--- src/rtl/carfield_jtag_dtm_responder_if.sv ---
// ----------------------------------------------------------------------------
// carfield_jtag_dtm_responder_if : DMI request/response channel between DTM and DM
// Revision: 1.0
// ----------------------------------------------------------------------------
`default_nettype none

interface carfield_jtag_dtm_responder_if #(
  parameter int unsigned ABITS_W = 7
);
  logic               req_valid;
  logic               req_ready;
  logic [ABITS_W-1:0] req_addr;
  logic [31:0]        req_data;
  logic [1:0]         req_op;
  logic               rsp_valid;
  logic               rsp_ready;
  logic [31:0]        rsp_data;
  logic [1:0]         rsp_resp;

  modport master (
    output req_valid, req_addr, req_data, req_op, rsp_ready,
    input  req_ready, rsp_valid, rsp_data, rsp_resp
  );

  modport slave (
    input  req_valid, req_addr, req_data, req_op, rsp_ready,
    output req_ready, rsp_valid, rsp_data, rsp_resp
  );
endinterface

`default_nettype wire

--- src/rtl/carfield_jtag_dtm_responder.sv ---
// ----------------------------------------------------------------------------
// carfield_jtag_dtm_responder : RISC-V 0.13 JTAG DTM (TAP, IDCODE/DTMCS/DMI/BYPASS)
// Optional: CARFIELD_DTM_HARDRESET_EN enables dtmcs.dmihardreset handling.
// Revision: 1.0
// ----------------------------------------------------------------------------
`default_nettype none

module carfield_jtag_dtm_responder #(
  parameter logic [31:0] IDCODE_VALUE = 32'h0000_0DB3,
  parameter int unsigned ABITS_W      = 7,
  parameter int unsigned IR_LENGTH    = 5
) (
  input  logic                          tck_i,
  input  logic                          rst_n,
  input  logic                          trst_ni,
  input  logic                          tms_i,
  input  logic                          tdi_i,
  output logic                          tdo_o,
  output logic                          tdo_oe_o,
  carfield_jtag_dtm_responder_if.master dmi,
  output logic                          dmi_rst_no
);

  localparam int unsigned          DR_W        = ABITS_W + 34;
  localparam logic [IR_LENGTH-1:0] IR_IDCODE   = IR_LENGTH'(5'h01);
  localparam logic [IR_LENGTH-1:0] IR_DTMCS    = IR_LENGTH'(5'h10);
  localparam logic [IR_LENGTH-1:0] IR_DMI      = IR_LENGTH'(5'h11);
  localparam logic [IR_LENGTH-1:0] IR_CAPTURE  = IR_LENGTH'(5'b00101);
  localparam logic [5:0]           ABITS_FIELD = 6'(ABITS_W);

  typedef enum logic [3:0] {
    TLR, RTI, SEL_DR, CAP_DR, SH_DR, EX1_DR, PAUSE_DR, EX2_DR, UPD_DR,
    SEL_IR, CAP_IR, SH_IR, EX1_IR, PAUSE_IR, EX2_IR, UPD_IR
  } tap_state_e;

  typedef enum logic [1:0] {REQ_IDLE, REQ_SEND, REQ_RSP} req_state_e;

  logic                 w_rst_n;
  tap_state_e           r_tap, w_tap_next;
  req_state_e           r_req, w_req_next;
  logic [IR_LENGTH-1:0] r_ir, r_ir_shift;
  logic [DR_W-1:0]      r_dr, w_dr_next;
  logic [ABITS_W-1:0]   r_addr, r_req_addr;
  logic [31:0]          r_rdata, r_req_data;
  logic [1:0]           r_req_op, r_dmistat, w_stat;
  logic [31:0]          w_dtmcs_cap;
  logic                 w_busy, w_upd_dmi, w_upd_dtmcs, w_issue, w_busy_err;
  logic                 w_dmireset, w_hardreset, w_rsp_hs;
  logic                 w_req_valid, w_rsp_ready;

  // Either reset source (system or JTAG) clears the whole block.
  assign w_rst_n = rst_n & trst_ni;

  always_ff @(posedge tck_i or negedge w_rst_n) begin
    if (!w_rst_n) r_tap <= TLR;
    else          r_tap <= w_tap_next;
  end

  always_comb begin
    w_tap_next = r_tap;
    case (r_tap)
      TLR:      w_tap_next = tms_i ? TLR    : RTI;
      RTI:      w_tap_next = tms_i ? SEL_DR : RTI;
      SEL_DR:   w_tap_next = tms_i ? SEL_IR : CAP_DR;
      CAP_DR:   w_tap_next = tms_i ? EX1_DR : SH_DR;
      SH_DR:    w_tap_next = tms_i ? EX1_DR : SH_DR;
      EX1_DR:   w_tap_next = tms_i ? UPD_DR : PAUSE_DR;
      PAUSE_DR: w_tap_next = tms_i ? EX2_DR : PAUSE_DR;
      EX2_DR:   w_tap_next = tms_i ? UPD_DR : SH_DR;
      UPD_DR:   w_tap_next = tms_i ? SEL_DR : RTI;
      SEL_IR:   w_tap_next = tms_i ? TLR    : CAP_IR;
      CAP_IR:   w_tap_next = tms_i ? EX1_IR : SH_IR;
      SH_IR:    w_tap_next = tms_i ? EX1_IR : SH_IR;
      EX1_IR:   w_tap_next = tms_i ? UPD_IR : PAUSE_IR;
      PAUSE_IR: w_tap_next = tms_i ? EX2_IR : PAUSE_IR;
      EX2_IR:   w_tap_next = tms_i ? UPD_IR : SH_IR;
      UPD_IR:   w_tap_next = tms_i ? SEL_DR : RTI;
      default:  w_tap_next = TLR;
    endcase
  end

  assign w_busy      = (r_req != REQ_IDLE);
  assign w_stat      = (r_dmistat != 2'd0) ? r_dmistat : (w_busy ? 2'd3 : 2'd0);
  assign w_dtmcs_cap = {14'b0, 3'b0, 3'd1, r_dmistat, ABITS_FIELD, 4'd1};

  always_comb begin
    w_dr_next = r_dr;
    if (r_tap == CAP_DR) begin
      case (r_ir)
        IR_IDCODE: w_dr_next = DR_W'(IDCODE_VALUE | 32'h1);
        IR_DTMCS:  w_dr_next = DR_W'(w_dtmcs_cap);
        IR_DMI:    w_dr_next = {r_addr, r_rdata, w_stat};
        default:   w_dr_next = '0;
      endcase
    end else if (r_tap == SH_DR) begin
      case (r_ir)
        IR_IDCODE, IR_DTMCS: w_dr_next = DR_W'({tdi_i, r_dr[31:1]});
        IR_DMI:              w_dr_next = {tdi_i, r_dr[DR_W-1:1]};
        default:             w_dr_next = DR_W'(tdi_i);
      endcase
    end
  end

  always_ff @(posedge tck_i or negedge w_rst_n) begin
    if (!w_rst_n) begin
      r_ir       <= IR_IDCODE;
      r_ir_shift <= '0;
      r_dr       <= '0;
    end else begin
      r_dr <= w_dr_next;
      if (r_tap == TLR)         r_ir <= IR_IDCODE;
      else if (r_tap == UPD_IR) r_ir <= r_ir_shift;
      if (r_tap == CAP_IR)      r_ir_shift <= IR_CAPTURE;
      else if (r_tap == SH_IR)  r_ir_shift <= {tdi_i, r_ir_shift[IR_LENGTH-1:1]};
    end
  end

  always_ff @(negedge tck_i or negedge w_rst_n) begin
    if (!w_rst_n) tdo_o <= 1'b0;
    else          tdo_o <= (r_tap == SH_IR) ? r_ir_shift[0] : r_dr[0];
  end

  assign tdo_oe_o = (r_tap == SH_IR) || (r_tap == SH_DR);

  assign w_upd_dmi   = (r_tap == UPD_DR) && (r_ir == IR_DMI);
  assign w_upd_dtmcs = (r_tap == UPD_DR) && (r_ir == IR_DTMCS);
  assign w_issue     = w_upd_dmi && (r_dmistat == 2'd0) && !w_busy &&
                       ((r_dr[1:0] == 2'd1) || (r_dr[1:0] == 2'd2));
  assign w_busy_err  = w_upd_dmi && (r_dmistat == 2'd0) && w_busy;
  assign w_dmireset  = w_upd_dtmcs && r_dr[16];
  assign w_rsp_hs    = (r_req == REQ_RSP) && dmi.rsp_valid;

`ifdef CARFIELD_DTM_HARDRESET_EN
  logic r_dmi_rst_n;
  assign w_hardreset = w_upd_dtmcs && r_dr[17];

  always_ff @(posedge tck_i or negedge w_rst_n) begin
    if (!w_rst_n) r_dmi_rst_n <= 1'b1;
    else          r_dmi_rst_n <= !w_hardreset;
  end
  assign dmi_rst_no = r_dmi_rst_n;
`else
  assign w_hardreset = 1'b0;
  assign dmi_rst_no  = 1'b1;
`endif

  always_ff @(posedge tck_i or negedge w_rst_n) begin
    if (!w_rst_n) r_req <= REQ_IDLE;
    else          r_req <= w_req_next;
  end

  // Request and response phases are separate states so both handshakes never close together.
  always_comb begin
    w_req_next  = r_req;
    w_req_valid = 1'b0;
    w_rsp_ready = 1'b0;
    case (r_req)
      REQ_IDLE: if (w_issue) w_req_next = REQ_SEND;
      REQ_SEND: begin
        w_req_valid = 1'b1;
        if (dmi.req_ready) w_req_next = REQ_RSP;
      end
      REQ_RSP: begin
        w_rsp_ready = 1'b1;
        if (dmi.rsp_valid) w_req_next = REQ_IDLE;
      end
      default: w_req_next = REQ_IDLE;
    endcase
    if (w_hardreset) w_req_next = REQ_IDLE;
  end

  always_ff @(posedge tck_i or negedge w_rst_n) begin
    if (!w_rst_n) begin
      r_req_addr <= '0;
      r_req_data <= '0;
      r_req_op   <= '0;
      r_addr     <= '0;
      r_rdata    <= '0;
      r_dmistat  <= '0;
    end else begin
      if (w_issue) begin
        r_req_addr <= r_dr[DR_W-1:34];
        r_req_data <= r_dr[33:2];
        r_req_op   <= r_dr[1:0];
        r_addr     <= r_dr[DR_W-1:34];
      end
      if (w_rsp_hs) r_rdata <= dmi.rsp_data;
      if (w_dmireset || w_hardreset)             r_dmistat <= 2'd0;
      else if (w_busy_err)                       r_dmistat <= 2'd3;
      else if (w_rsp_hs && dmi.rsp_resp == 2'd2) r_dmistat <= 2'd2;
    end
  end

  assign dmi.req_valid = w_req_valid;
  assign dmi.req_addr  = r_req_addr;
  assign dmi.req_data  = r_req_data;
  assign dmi.req_op    = r_req_op;
  assign dmi.rsp_ready = w_rsp_ready;

endmodule

`default_nettype wire
--- src/flat_wrapper.sv ---
// flat-port wrapper written by rule: the top's interface ports become plain ports
module carfield_jtag_dtm_responder_flat 
#(
  parameter logic [31:0] IDCODE_VALUE = 32'h0000_0DB3,
  parameter int unsigned ABITS_W      = 7,
  parameter int unsigned IR_LENGTH    = 5
)
  (tck_i, rst_n, trst_ni, tms_i, tdi_i, tdo_o, tdo_oe_o, dmi_rst_no, dmi_req_valid, dmi_req_addr, dmi_req_data, dmi_req_op, dmi_rsp_ready, dmi_req_ready, dmi_rsp_valid, dmi_rsp_data, dmi_rsp_resp);
  carfield_jtag_dtm_responder_if #(.ABITS_W(ABITS_W)) dmi_i ();
  input  logic tck_i;
  input  logic rst_n;
  input  logic trst_ni;
  input  logic tms_i;
  input  logic tdi_i;
  output logic tdo_o;
  output logic tdo_oe_o;
  output logic dmi_rst_no;
  output wire logic [$bits(dmi_i.req_valid)-1:0] dmi_req_valid;
  output wire logic [$bits(dmi_i.req_addr)-1:0] dmi_req_addr;
  output wire logic [$bits(dmi_i.req_data)-1:0] dmi_req_data;
  output wire logic [$bits(dmi_i.req_op)-1:0] dmi_req_op;
  output wire logic [$bits(dmi_i.rsp_ready)-1:0] dmi_rsp_ready;
  input wire logic [$bits(dmi_i.req_ready)-1:0] dmi_req_ready;
  input wire logic [$bits(dmi_i.rsp_valid)-1:0] dmi_rsp_valid;
  input wire logic [$bits(dmi_i.rsp_data)-1:0] dmi_rsp_data;
  input wire logic [$bits(dmi_i.rsp_resp)-1:0] dmi_rsp_resp;
  assign dmi_req_valid = dmi_i.req_valid;
  assign dmi_req_addr = dmi_i.req_addr;
  assign dmi_req_data = dmi_i.req_data;
  assign dmi_req_op = dmi_i.req_op;
  assign dmi_rsp_ready = dmi_i.rsp_ready;
  assign dmi_i.req_ready = dmi_req_ready;
  assign dmi_i.rsp_valid = dmi_rsp_valid;
  assign dmi_i.rsp_data = dmi_rsp_data;
  assign dmi_i.rsp_resp = dmi_rsp_resp;
  carfield_jtag_dtm_responder #(.IDCODE_VALUE(IDCODE_VALUE), .ABITS_W(ABITS_W), .IR_LENGTH(IR_LENGTH)) u_core (.tck_i(tck_i), .rst_n(rst_n), .trst_ni(trst_ni), .tms_i(tms_i), .tdi_i(tdi_i), .tdo_o(tdo_o), .tdo_oe_o(tdo_oe_o), .dmi(dmi_i), .dmi_rst_no(dmi_rst_no));
endmodule
--- config.mk ---
export PLATFORM = asap7
export DESIGN_NAME = carfield_jtag_dtm_responder_flat
export DESIGN_NICKNAME = d
export VERILOG_FILES = /design/src/rtl/carfield_jtag_dtm_responder_if.sv /design/src/rtl/carfield_jtag_dtm_responder.sv /design/src/flat_wrapper.sv
export SDC_FILE = /design/constraint.sdc
export NUM_CORES = 1
export LEC_CHECK = 0
export ABC_AREA = 0
export BUFFER_PORTS_ARGS = -buffer_cell BUFx4_ASAP7_75t_R
export CAP_MARGIN = 20
export CELL_PAD_IN_SITES_DETAIL_PLACEMENT = 1
export CELL_PAD_IN_SITES_GLOBAL_PLACEMENT = 1
export CORE_MARGIN = 0.75
export CORE_UTILIZATION = 48
export CORNER = TC
export DETAILED_ROUTE_END_ITERATION = 10
export PLACE_DENSITY_LB_ADDON = 0.1
export SLEW_MARGIN = 10
export SYNTH_ARGS = -nofsm -noshare
export SYNTH_HDL_FRONTEND = slang
export SYNTH_SLANG_ARGS = --single-unit
--- constraint.sdc ---
# times in ps, capacitances in fF
create_clock -name tck_i -period 410 [get_ports tck_i]
set_input_delay 41 -clock tck_i [delete_from_list [all_inputs] [get_ports tck_i]]
set_output_delay 41 -clock tck_i [all_outputs]
set_load 2 [all_outputs]
# --- Word level (Yosys, flattened, before mapping) ---
# Index checks and enable logic that the tools add are counted.
word_totals:
  regBits: 133
  latch_bits: 0
  mem_bits_rw: 0
  rom_bits: 0
  in_bits: 41
  out_inout_bits: 46
  elab_cells: 97
  memories: 0
classes:
  addsub: 0
  multipliers: 0
  div: 0
  order_cmp: 0
  eq_ne: 26
  shifts: 0
  mux: 33
  bitwise: 1
  n_reduce_logical: 26
ops:
  columns: ["op", "n"]
  rows:
  - ["case mux 41 bit (3 select lines)", 1]
  - ["2-to-1 mux 41 bit", 2]
  - ["case mux 41 bit (2 select lines)", 1]
  - ["case mux 4 bit (12 select lines)", 1]
  - ["== test 4 bit (second input constant)", 8]
  - ["2-to-1 mux 2 bit", 11]
  - ["2-to-1 mux 5 bit", 4]
  - ["== test 4 x 3 -> 1 bit (second input constant)", 4]
  - ["2-to-1 mux 4 bit", 4]
  - ["== test 5 bit (second input constant)", 2]
  - ["nonzero test 2 bit", 5]
  - ["logical AND 1 bit", 9]
  - ["== test 4 x 2 -> 1 bit (second input constant)", 2]
  - ["== test 2 bit (second input constant)", 3]
  - ["2-to-1 mux 1 bit", 6]
  - ["2-to-1 mux 3 bit", 2]
  - ["case mux 2 bit (3 select lines)", 1]
  - ["OR reduction 2 bit", 3]
  - ["== test 5 x 1 -> 1 bit (second input constant)", 1]
  - ["== test 2 x 1 -> 1 bit (second input constant)", 2]
  - ["== test 4 x 1 -> 1 bit (second input constant)", 1]
  - ["logical NOT 2 bit", 2]
  - ["logical NOT 4 bit", 1]
  - ["!= test 2 bit (second input constant)", 2]
  - ["7 further kinds", 8]

# --- Longest topological paths before layout ---
# Gate-level depths: netlist (run 1).
logic_depth:
  ltp_word: 7
  ltp_mapped: 8
  mapped_depth_nobuf: 4

==> qor.txt, run 1 <==
dpl hpwl - 1.49 mm
synthesized flop and latch total - 133
die height - 15.6 microns
setup slack after layout - -17.9 ps
share of the synthesized area in the top cell type - 53.0%
CTS Buf Count - 17
share of cells above drive strength 1 - 33.7%
min-delay worst type - primary input to flip-flop
CTS sink cnt - 133
DRT iter0 DRCs - 205
row count - 51
Sequential Power Share - 32.0%
max_slew headroom - 51.4%
Slew Limit Fails - 0
Setup TNS Final - -17.9 ps
part of the power in combinational logic - 42.1%
DIE AREA - 243 sq um
nets@finish - 939
leakage power - 0.0931 uW
Power Density - 12600 nW/um^2
Crit Path Max Fanout - 1
num ports - 87
skew final - 8.27 ps
Final Hold Viols - 0
async set or reset register ratio after synthesis - 100%
DR vias/cell - 6.85
internal power - 930 uW
Remaining DRCs - 0
via count - 6936
largest net degree at the start of global routing - 82
critical path type - flip-flop to output port
final setup fails - 1
total power - 1500 uW
ANT cells - 0
hold_ws - 8.98 ps
Die W - 15.6 microns
placeable core area - 193 sq um
clock share of power - 25.9%
Area growth syn-to-layout - 25.2%
WP data arrival - 387 ps
WHS Endpoint - u_core.r_req[1]$_DFFE_PN0P_
max_cap viols - 0
most common cell after layout, fill and taps aside - TIEHIx1
I/O Buffers - 85
initial core utilization - 49.2%
Avg WL per Cell - 2.08 microns
library cells used by synthesis - 38
routability cong. - 0.557
Net Sw Frac - 38.0%
r2r startpoint - u_core.r_tap[2]$_DFF_PN0_
CTS tree - done
clock root cell - BUFx4
Net Sw Power - 571 uW
grt ovf - 0
failing checks - negative setup slack
Worst Setup Start Kind - flip-flop
vias in the first global route - 6705
H-Tree Level Count - 4
synth warn - 1
top cells by area, synth - DFFASRHQNx1, AO21x1, INVx1, OA21x2, AND3x1
RSZ-0062 raised after global routing - yes
Worst Setup End Kind - output port
WHS Path Cells - 4
Worst-Skew Late Latency - 84 ps
worst-margin pin slew - 155 ps
post-synthesis sequential area ratio - 53.0%
GRT Total Usage - 11.0%
pre-CTS setup slack - 23.0 ps
post-synthesis instance area - 95.1 sq um
VDD IR max - 3.54 mV
Post-Syn Instances - 642
WP data required - 369 ps
worst r2r path cells - 4
most frequent cells in the layout - TIEHIx1, DFFASRHQNx1, INVx1
clk slew on worst S/H paths - 15 ps
Top FF cell, synth - DFFASRHQNx1
register-to-register setup slack - 27 ps
clock buffer depth - 2
Initial DRT Pass Iterations - 4
Antenna Nets Post-Route - 0
global-route wire length before repair - 3.43 mm
Synth area leader - DFFASRHQNx1
hold path startpoint - dmi_rsp_valid
status - complete, but fails checks
syn_area_per_cell - 0.148 sq um
total wire length - 2.10 mm
RR Endpoint - u_core.tdo_o$_DFF_NN0_
## sequential cells by signal (all words and copies together), names as in the netlist
signal	count
u_core.tdo_o	1
u_core.r_dmistat	2
u_core.r_rdata	32
u_core.r_tap	4
u_core.r_dr	41
u_core.r_addr	7
u_core.r_ir	5
u_core.r_req	2
u_core.dmi.req_op	2
u_core.r_ir_shift	5
u_core.dmi.req_data	32
## kinds of logic (layout without fill, tap and decap cells)
group / count (synthesis) / count (layout) / share of synthesized area (%)
compound gates: 202 / 202 / 23.6
xor+xnor: 3 / 3 / 0.506
buf+inv: 167 / 303 / 9.74
flops: 133 / 133 / 53.0
simple gates: 136 / 136 / 13.1
other cells: 1 / 134 / 0.0460
## per-stage QoR
stage / std cells / util [%] / cell area [sq um]
floorplan: 775 / - / 101
global placement: 939 / 57.3 / 111
detailed placement: 939 / 57.3 / 111
CTS: 999 / 61.0 / 118
global route: 1013 / 61.6 / 119
finish: 1013 / 61.6 / 119
## synth_stat cells (8+ instances only)
cell	n
AND2x2	40
AND3x1	43
AND4x1	10
AO21x1	83
AO221x1	9
AO222x2	21
AOI21x1	12
BUFx2	33
DFFASRHQNx1	133
INVx1	122
NAND2x1	9
NOR2x1	8
OA21x2	48
OAI22x1	9
OR3x1	15
## critical path, cell delays in order, from the launching register on
cell and delay [ps]:
DFFASRHQNx1 55, INVx1 14, BUFx4f 19
## final cells by class
| type | instances | area (sq um) |
|---|---|---|
| Fill cell | 1406 | 74.3 |
| Clock inverter | 13 | 1.18 |
| Inverter | 123 | 5.44 |
| Clock buffer | 20 | 3.98 |
| Multi-Input combinational cell | 341 | 35.5 |
| Sequential cell | 133 | 50.4 |
| Tie cell | 134 | 5.86 |
| Timing Repair Buffer | 147 | 13.6 |
| Tap cell | 102 | 2.97 |
## power groups by stage
| stage | Sequential [uW] | Combinational, uW | Clock [uW] |
|---|---|---|---|
| final | 480 | 632 | 389 |
| after global routing | 485 | 666 | 405 |
| after CTS | 480 | 631 | 391 |
| after detailed placement | 487 | 624 | 1.06 |
| after global placement | 484 | 612 | 1.06 |
| after floorplan | 470 | 522 | 1.06 |
## worst max path at each step
stage,start,to,slack (ps),depth (start not counted)
final,u_core.tdo_o$_DFF_NN0_,tdo_o,-18,2
after detailed placement,u_core.r_tap[2]$_DFF_PN0_,u_core.tdo_o$_DFF_NN0_,23,4
after floorplan,u_core.r_tap[1]$_DFF_PN0_,u_core.tdo_o$_DFF_NN0_,0.5,4
after global placement,u_core.r_tap[2]$_DFF_PN0_,u_core.tdo_o$_DFF_NN0_,27,4
after global routing,u_core.tdo_o$_DFF_NN0_,tdo_o,-26,2
after CTS,u_core.tdo_o$_DFF_NN0_,tdo_o,-21,2
## layer usage
layer / GRT usage [%] / wire, microns
M3: 23.0 / 1090
M6: 0 / 0
M4: 2.53 / 178
M5: 2.94 / 51
M7: 0 / 0
M2: 25.5 / 785
## what timing repair did
item / 4_1_cts / 5_1_grt
cloned: 0 / 0
gates resized for setup: 1 / 0
hold endpoints to repair: 31 / 19
setup buffers: 0 / 0
endpoints found under the setup margin: 1 / 1
hold buffers: 28 / 14
pin swaps: 0 / 0
Note: power is estimated with default switching activity, not from simulation.
==> inputs of run 2 (changes only) <==
==> constraint.sdc (replaced) <==
# times in ps, capacitances in fF
create_clock -name tck_i -period 410 [get_ports tck_i]
set_input_delay 20.5 -clock tck_i [delete_from_list [all_inputs] [get_ports tck_i]]
set_output_delay 20.5 -clock tck_i [all_outputs]
set_load 2 [all_outputs]
==> run 2 against run 1 <==
  * The run still ends with negative setup slack unresolved
  * Largest cell class unchanged
  * Critical endpoint unchanged
  * Worst setup slack better by 15 ps
  * Clock skew decreased by 2.2 ps
  * Power up 0.25%
  * Critical path type unchanged
==> qor.txt, run 2 (synthesis gave the netlist of run 1 again) <==
Top reg by flops - u_core.r_dr
clock buffer depth - 2
DRT iter0 DRCs - 137
Initial DRT Pass Iterations - 4
Remaining DRCs - 0
status - complete, but fails checks
CTS Buf Count - 17
H-Tree Level Count - 4
clock share of power - 25.6%
I/O Buffers - 85
max FFs per register - 41
Net Sw Frac - 38.2%
Avg WL per Cell - 2.09 microns
Power Density - 12400 nW/um^2
Design Area, Final - 121 sq um
clk slew on worst S/H paths - 15 ps
routed wl M4 - 174 microns
nets@finish - 973
vias in the first global route - 6980
Crit Path Max Fanout - 1
Placed Cells incl. Taps - 937
via count - 7148
VDD IR max - 4.21 mV
internal power - 930 uW
routability cong. - 0.584
leakage power - 0.0950 uW
DIE AREA - 243 sq um
Post-Layout Cell Count - 1047
total wire length - 2.18 mm
DR vias/cell - 6.83
WHS Path Cells - 5
worst r2r path cells - 4
placed cell area - 110 sq um
WP data arrival - 392 ps
WP data required - 390 ps
ANT cells - 0
part of the power in combinational logic - 42.5%
largest net degree at the start of global routing - 56
global-route wire length before repair - 3.50 mm
share of cells above drive strength 1 - 36.1%
Worst Setup Start Kind - flip-flop
most common cell after layout, fill and taps aside - TIEHIx1
critical path type - flip-flop to output port
failing checks - negative setup slack
M2 wire length - 794 microns
Sequential Power Share - 31.9%
num ports - 87
RSZ-0062 raised after global routing - yes
max_cap viols - 0
M3 WL - 1.16 mm
setup slack after layout - -2.96 ps
worst-margin pin slew - 192 ps
final setup fails - 1
dpl hpwl - 1.44 mm
min-delay worst type - primary input to flip-flop
fillcell total - 1414
row count - 51
GRT Total Usage - 11.3%
Final Hold Viols - 0
Setup Fix Bufs, Post-CTS - 0
most frequent cells in the layout - TIEHIx1, DFFASRHQNx1, INVx1
max_slew headroom - 40.0%
Worst-Skew Late Latency - 84 ps
die height - 15.6 microns
placeable core area - 193 sq um
skew final - 6.06 ps
clock root cell - BUFx4
Worst Setup End Kind - output port
CTS sink cnt - 133
Slew Limit Fails - 0
Die W - 15.6 microns
Area growth syn-to-layout - 27.7%
CTS tree - done
Antenna Nets Post-Route - 0
Net Sw Power - 575 uW
grt ovf - 0
initial core utilization - 49.2%
==> run 2: metal layers <==
metal | global-route usage [%] | part of all wire (%)
M2 | 24.9 | 36
M3 | 24.5 | 53
M4 | 2.60 | 8.0
M5 | 2.87 | 2.7
M6 | 0 | 0
M7 | 0 | 0
==> run 2: final cells by class <==
cell class / count / area [sq um] / area share, %
repair buffers: 181 / 16.0 / 13.1
flip-flops and latches: 133 / 50.4 / 41.5
multi-input cells: 341 / 35.4 / 29.2
well taps: 102 / 2.97 / 2.45
clock buffers: 20 / 3.95 / 3.25
inverters: 123 / 5.44 / 4.48
tie cells: 134 / 5.86 / 4.83
clock inverters: 13 / 1.39 / 1.14
==> run 2: repair_timing <==
item	CTS	global route
endpoints found under the hold margin	71	0
cloned	0	0
gates resized for setup	1	0
endpoints found under the setup margin	1	1
hold buffers	78	0
==> run 2: path summary, 6_finish.rpt <==
path,slack (ps),startpoint,endpoint
worst max-delay path,-3,u_core.tdo_o$_DFF_NN0_,tdo_o
worst min-delay path,3,dmi_rsp_resp[0],u_core.r_dmistat[0]$_DFFE_PN0P_
worst max register to register,21,u_core.r_tap[1]$_DFF_PN0_,u_core.tdo_o$_DFF_NN0_
worst min register to register,57,u_core.r_dr[32]$_DFFE_PN0P_,u_core.r_dr[32]$_DFFE_PN0P_
max in group asynchronous,208,trst_ni,u_core.tdo_o$_DFF_NN0_
min in group asynchronous,5,rst_n,u_core.r_dr[40]$_DFFE_PN0P_
==> run 2: power by group through the flow <==
stage / Combinational [uW] / Sequential (uW) / Clock, uW
finish: 640 / 480 / 385
global route: 669 / 486 / 402
CTS: 637 / 480 / 389
detailed placement: 620 / 487 / 1.06
global placement: 610 / 484 / 1.06
floorplan: 521 / 470 / 1.06
==> run 2: per-stage QoR <==
stage | power (uW) | setup slack [ps] | hold WS, ps | util, % | TNS (ps)
global route | 1560 | -13.3 | 0.413 | 62.8 | -13.3
CTS | 1510 | -5.62 | 0.597 | 62.8 | -5.62
detailed placement | 1110 | 20.2 | 53.2 | 57.1 | 0
finish | 1500 | -2.96 | 2.97 | 62.8 | -2.96
global placement | 1100 | 27.3 | 52.9 | 57.1 | 0
floorplan | 992 | -2.25 | 28.4 | - | -2.25
==> run 2: critical path: stages, from the launching register on <==
cell and delay [ps]:
DFFASRHQNx1 56, INVx1 17, BUFx4f 21
==> inputs of run 3 (changes only) <==
==> constraint.sdc (replaced) <==
# times in ps, capacitances in fF
create_clock -name tck_i -period 410 [get_ports tck_i]
set_input_delay 61.5 -clock tck_i [delete_from_list [all_inputs] [get_ports tck_i]]
set_output_delay 61.5 -clock tck_i [all_outputs]
set_load 2 [all_outputs]
==> run 3 against run 2 <==
  * The flow still finishes with violations (negative setup slack)
  * Worst hold slack better by 2.4 ps
  * Count of clock-buffer cells in the layout stayed put
  * Final cell count is 7.4% lower
  * Combinational power shrank 3%
  * Worst setup slack worse by 36 ps
  * Design area decreased by 4.6%
  * Critical path depth unchanged
  * Clock skew up 2.4 ps
  * Largest cell class unchanged
==> qor.txt, run 3 (synthesis gave the netlist of run 1 again) <==
Power Density - 12900 nW/um^2
vias in the first global route - 6471
footprint of the multi-input gates - 35.5 sq um
DRT iter0 DRCs - 176
Initial DRT Pass Iterations - 4
hold_ws - 5.38 ps
WP data required - 349 ps
dpl hpwl - 1.43 mm
initial core utilization - 49.2%
Die W - 15.6 microns
DR vias/cell - 6.99
share of cells above drive strength 1 - 30.3%
worst stage delay on the critical path - 54 ps
routability cong. - 0.559
skew final - 8.50 ps
most common cell after layout, fill and taps aside - TIEHIx1
CTS tree - done
worst-path cell chain - INVx1 -> BUFx4f
ANT cells - 0
Remaining DRCs - 0
global-route wire length before repair - 3.26 mm
Avg WL per Cell - 2.11 microns
Crit Path Max Fanout - 1
Worst-Skew Late Latency - 85 ps
Worst Setup Start Kind - flip-flop
clock root cell - BUFx4
VDD IR max - 3.82 mV
max FFs per register - 41
leakage power - 0.0900 uW
via count - 6774
min-delay worst type - primary input to flip-flop
die height - 15.6 microns
num ports - 87
total power - 1500 uW
CTS Buf Count - 17
Final Hold Viols - 0
DIE AREA - 243 sq um
Top reg by flops - u_core.r_dr
RSZ-0062 raised after global routing - yes
critical path type - flip-flop to output port
Slew Limit Fails - 0
Area growth syn-to-layout - 21.9%
final setup fails - 1
pre-CTS setup slack - 22.3 ps
max_slew headroom - 20.3%
setup slack after layout - -39.3 ps
Post-Layout Cell Count - 969
register-to-register setup slack - 18 ps
GRT Total Usage - 10.5%
grt ovf - 0
fillcell total - 1388
most frequent cells in the layout - TIEHIx1, DFFASRHQNx1, INVx1
I/O Buffers - 85
CTS sink cnt - 133
clk slew on worst S/H paths - 15 ps
max_cap viols - 0
Critical-path top delay cell - DFFASRHQNx1
WP data arrival - 388 ps
status - complete, but fails checks
Reg area - 50.4 sq um
Placed Cells incl. Taps - 937
largest net degree at the start of global routing - 100
final core utilization - 59.9%
Worst Setup End Kind - output port
failing checks - negative setup slack
Antenna Nets Post-Route - 0
clock buffer depth - 2
H-Tree Level Count - 4
nets@finish - 895
worst-margin pin slew - 255 ps
total wire length - 2.04 mm
row count - 51
placeable core area - 193 sq um
## run 3: cell types whose count changed in the layout (fill, tap and decap cells not counted), moves of 2 or more
| cell | before | now |
|---|---|---|
| INVx4 | 5 | 1 |
| BUFx3 | 18 | 16 |
| INVx5 | 4 | 7 |
| BUFx6f | 0 | 2 |
| BUFx2 | 78 | 1 |
| INVx3 | 2 | 4 |
## run 3: routing by layer
layer  global-route usage (%)  routed length (microns)  vias to the layer above
M1                          -                        -                     2463
M2                       24.3                      781                     3850
M3                       21.6                     1030                      395
M4                       2.34                      174                       66
M5                       3.06                       56                        0
M6                          0                        0                        0
M7                          0                        0                        -
## run 3: power breakdown
part	switching (uW)	total [uW]	internal [uW]
Clock	171	394	223
Combinational	338	624	286
Sequential	58.8	479	420
Total	568	1500	929
## run 3: worst max-delay path, delay by kind of cell, from the launching register on
kind | cells | cell delay [ps]
buf+inv | 2 | 34
flops | 1 | 54
## run 3: per-stage QoR
stage          TNS [ps]  cell area, sq um
3_3_place_gp          0               111
2_1_floorplan         0               101
6_report          -39.3               116
4_1_cts           -42.4               116
3_5_place_dp          0               111
5_1_grt           -45.5               116
## run 3: layout make-up
type	count	area share, %
Multi-Input combinational cell	341	30.7
Clock inverter	13	1.01
Sequential cell	133	43.5
Timing Repair Buffer	103	8.96
Clock buffer	20	3.52
Inverter	123	4.69
Tap cell	102	2.57
Tie cell	134	5.06
## run 3: path summary, 6_finish.rpt
kind / end / cells past startpoint / from
worst max register to register: u_core.r_dr[13]$_DFFE_PN0P_ / 5 / u_core.r_tap[0]$_DFF_PN0_
min in group asynchronous: u_core.r_addr[4]$_DFFE_PN0P_ / 3 / trst_ni
worst min-delay path: u_core.r_rdata[31]$_DFFE_PN0P_ / 2 / dmi_rsp_data[31]
worst max-delay path: tdo_o / 2 / u_core.tdo_o$_DFF_NN0_
worst min register to register: u_core.r_dr[32]$_DFFE_PN0P_ / 1 / u_core.r_dr[32]$_DFFE_PN0P_
max in group asynchronous: u_core.tdo_o$_DFF_NN0_ / 2 / rst_n
## run 3: repair_timing
item | in CTS | in global routing
hold buffers | 0 | 0
setup buffers | 0 | 0
gates resized for setup | 1 | 0
endpoints found under the setup margin | 1 | 1
endpoints found under the hold margin | 0 | 0
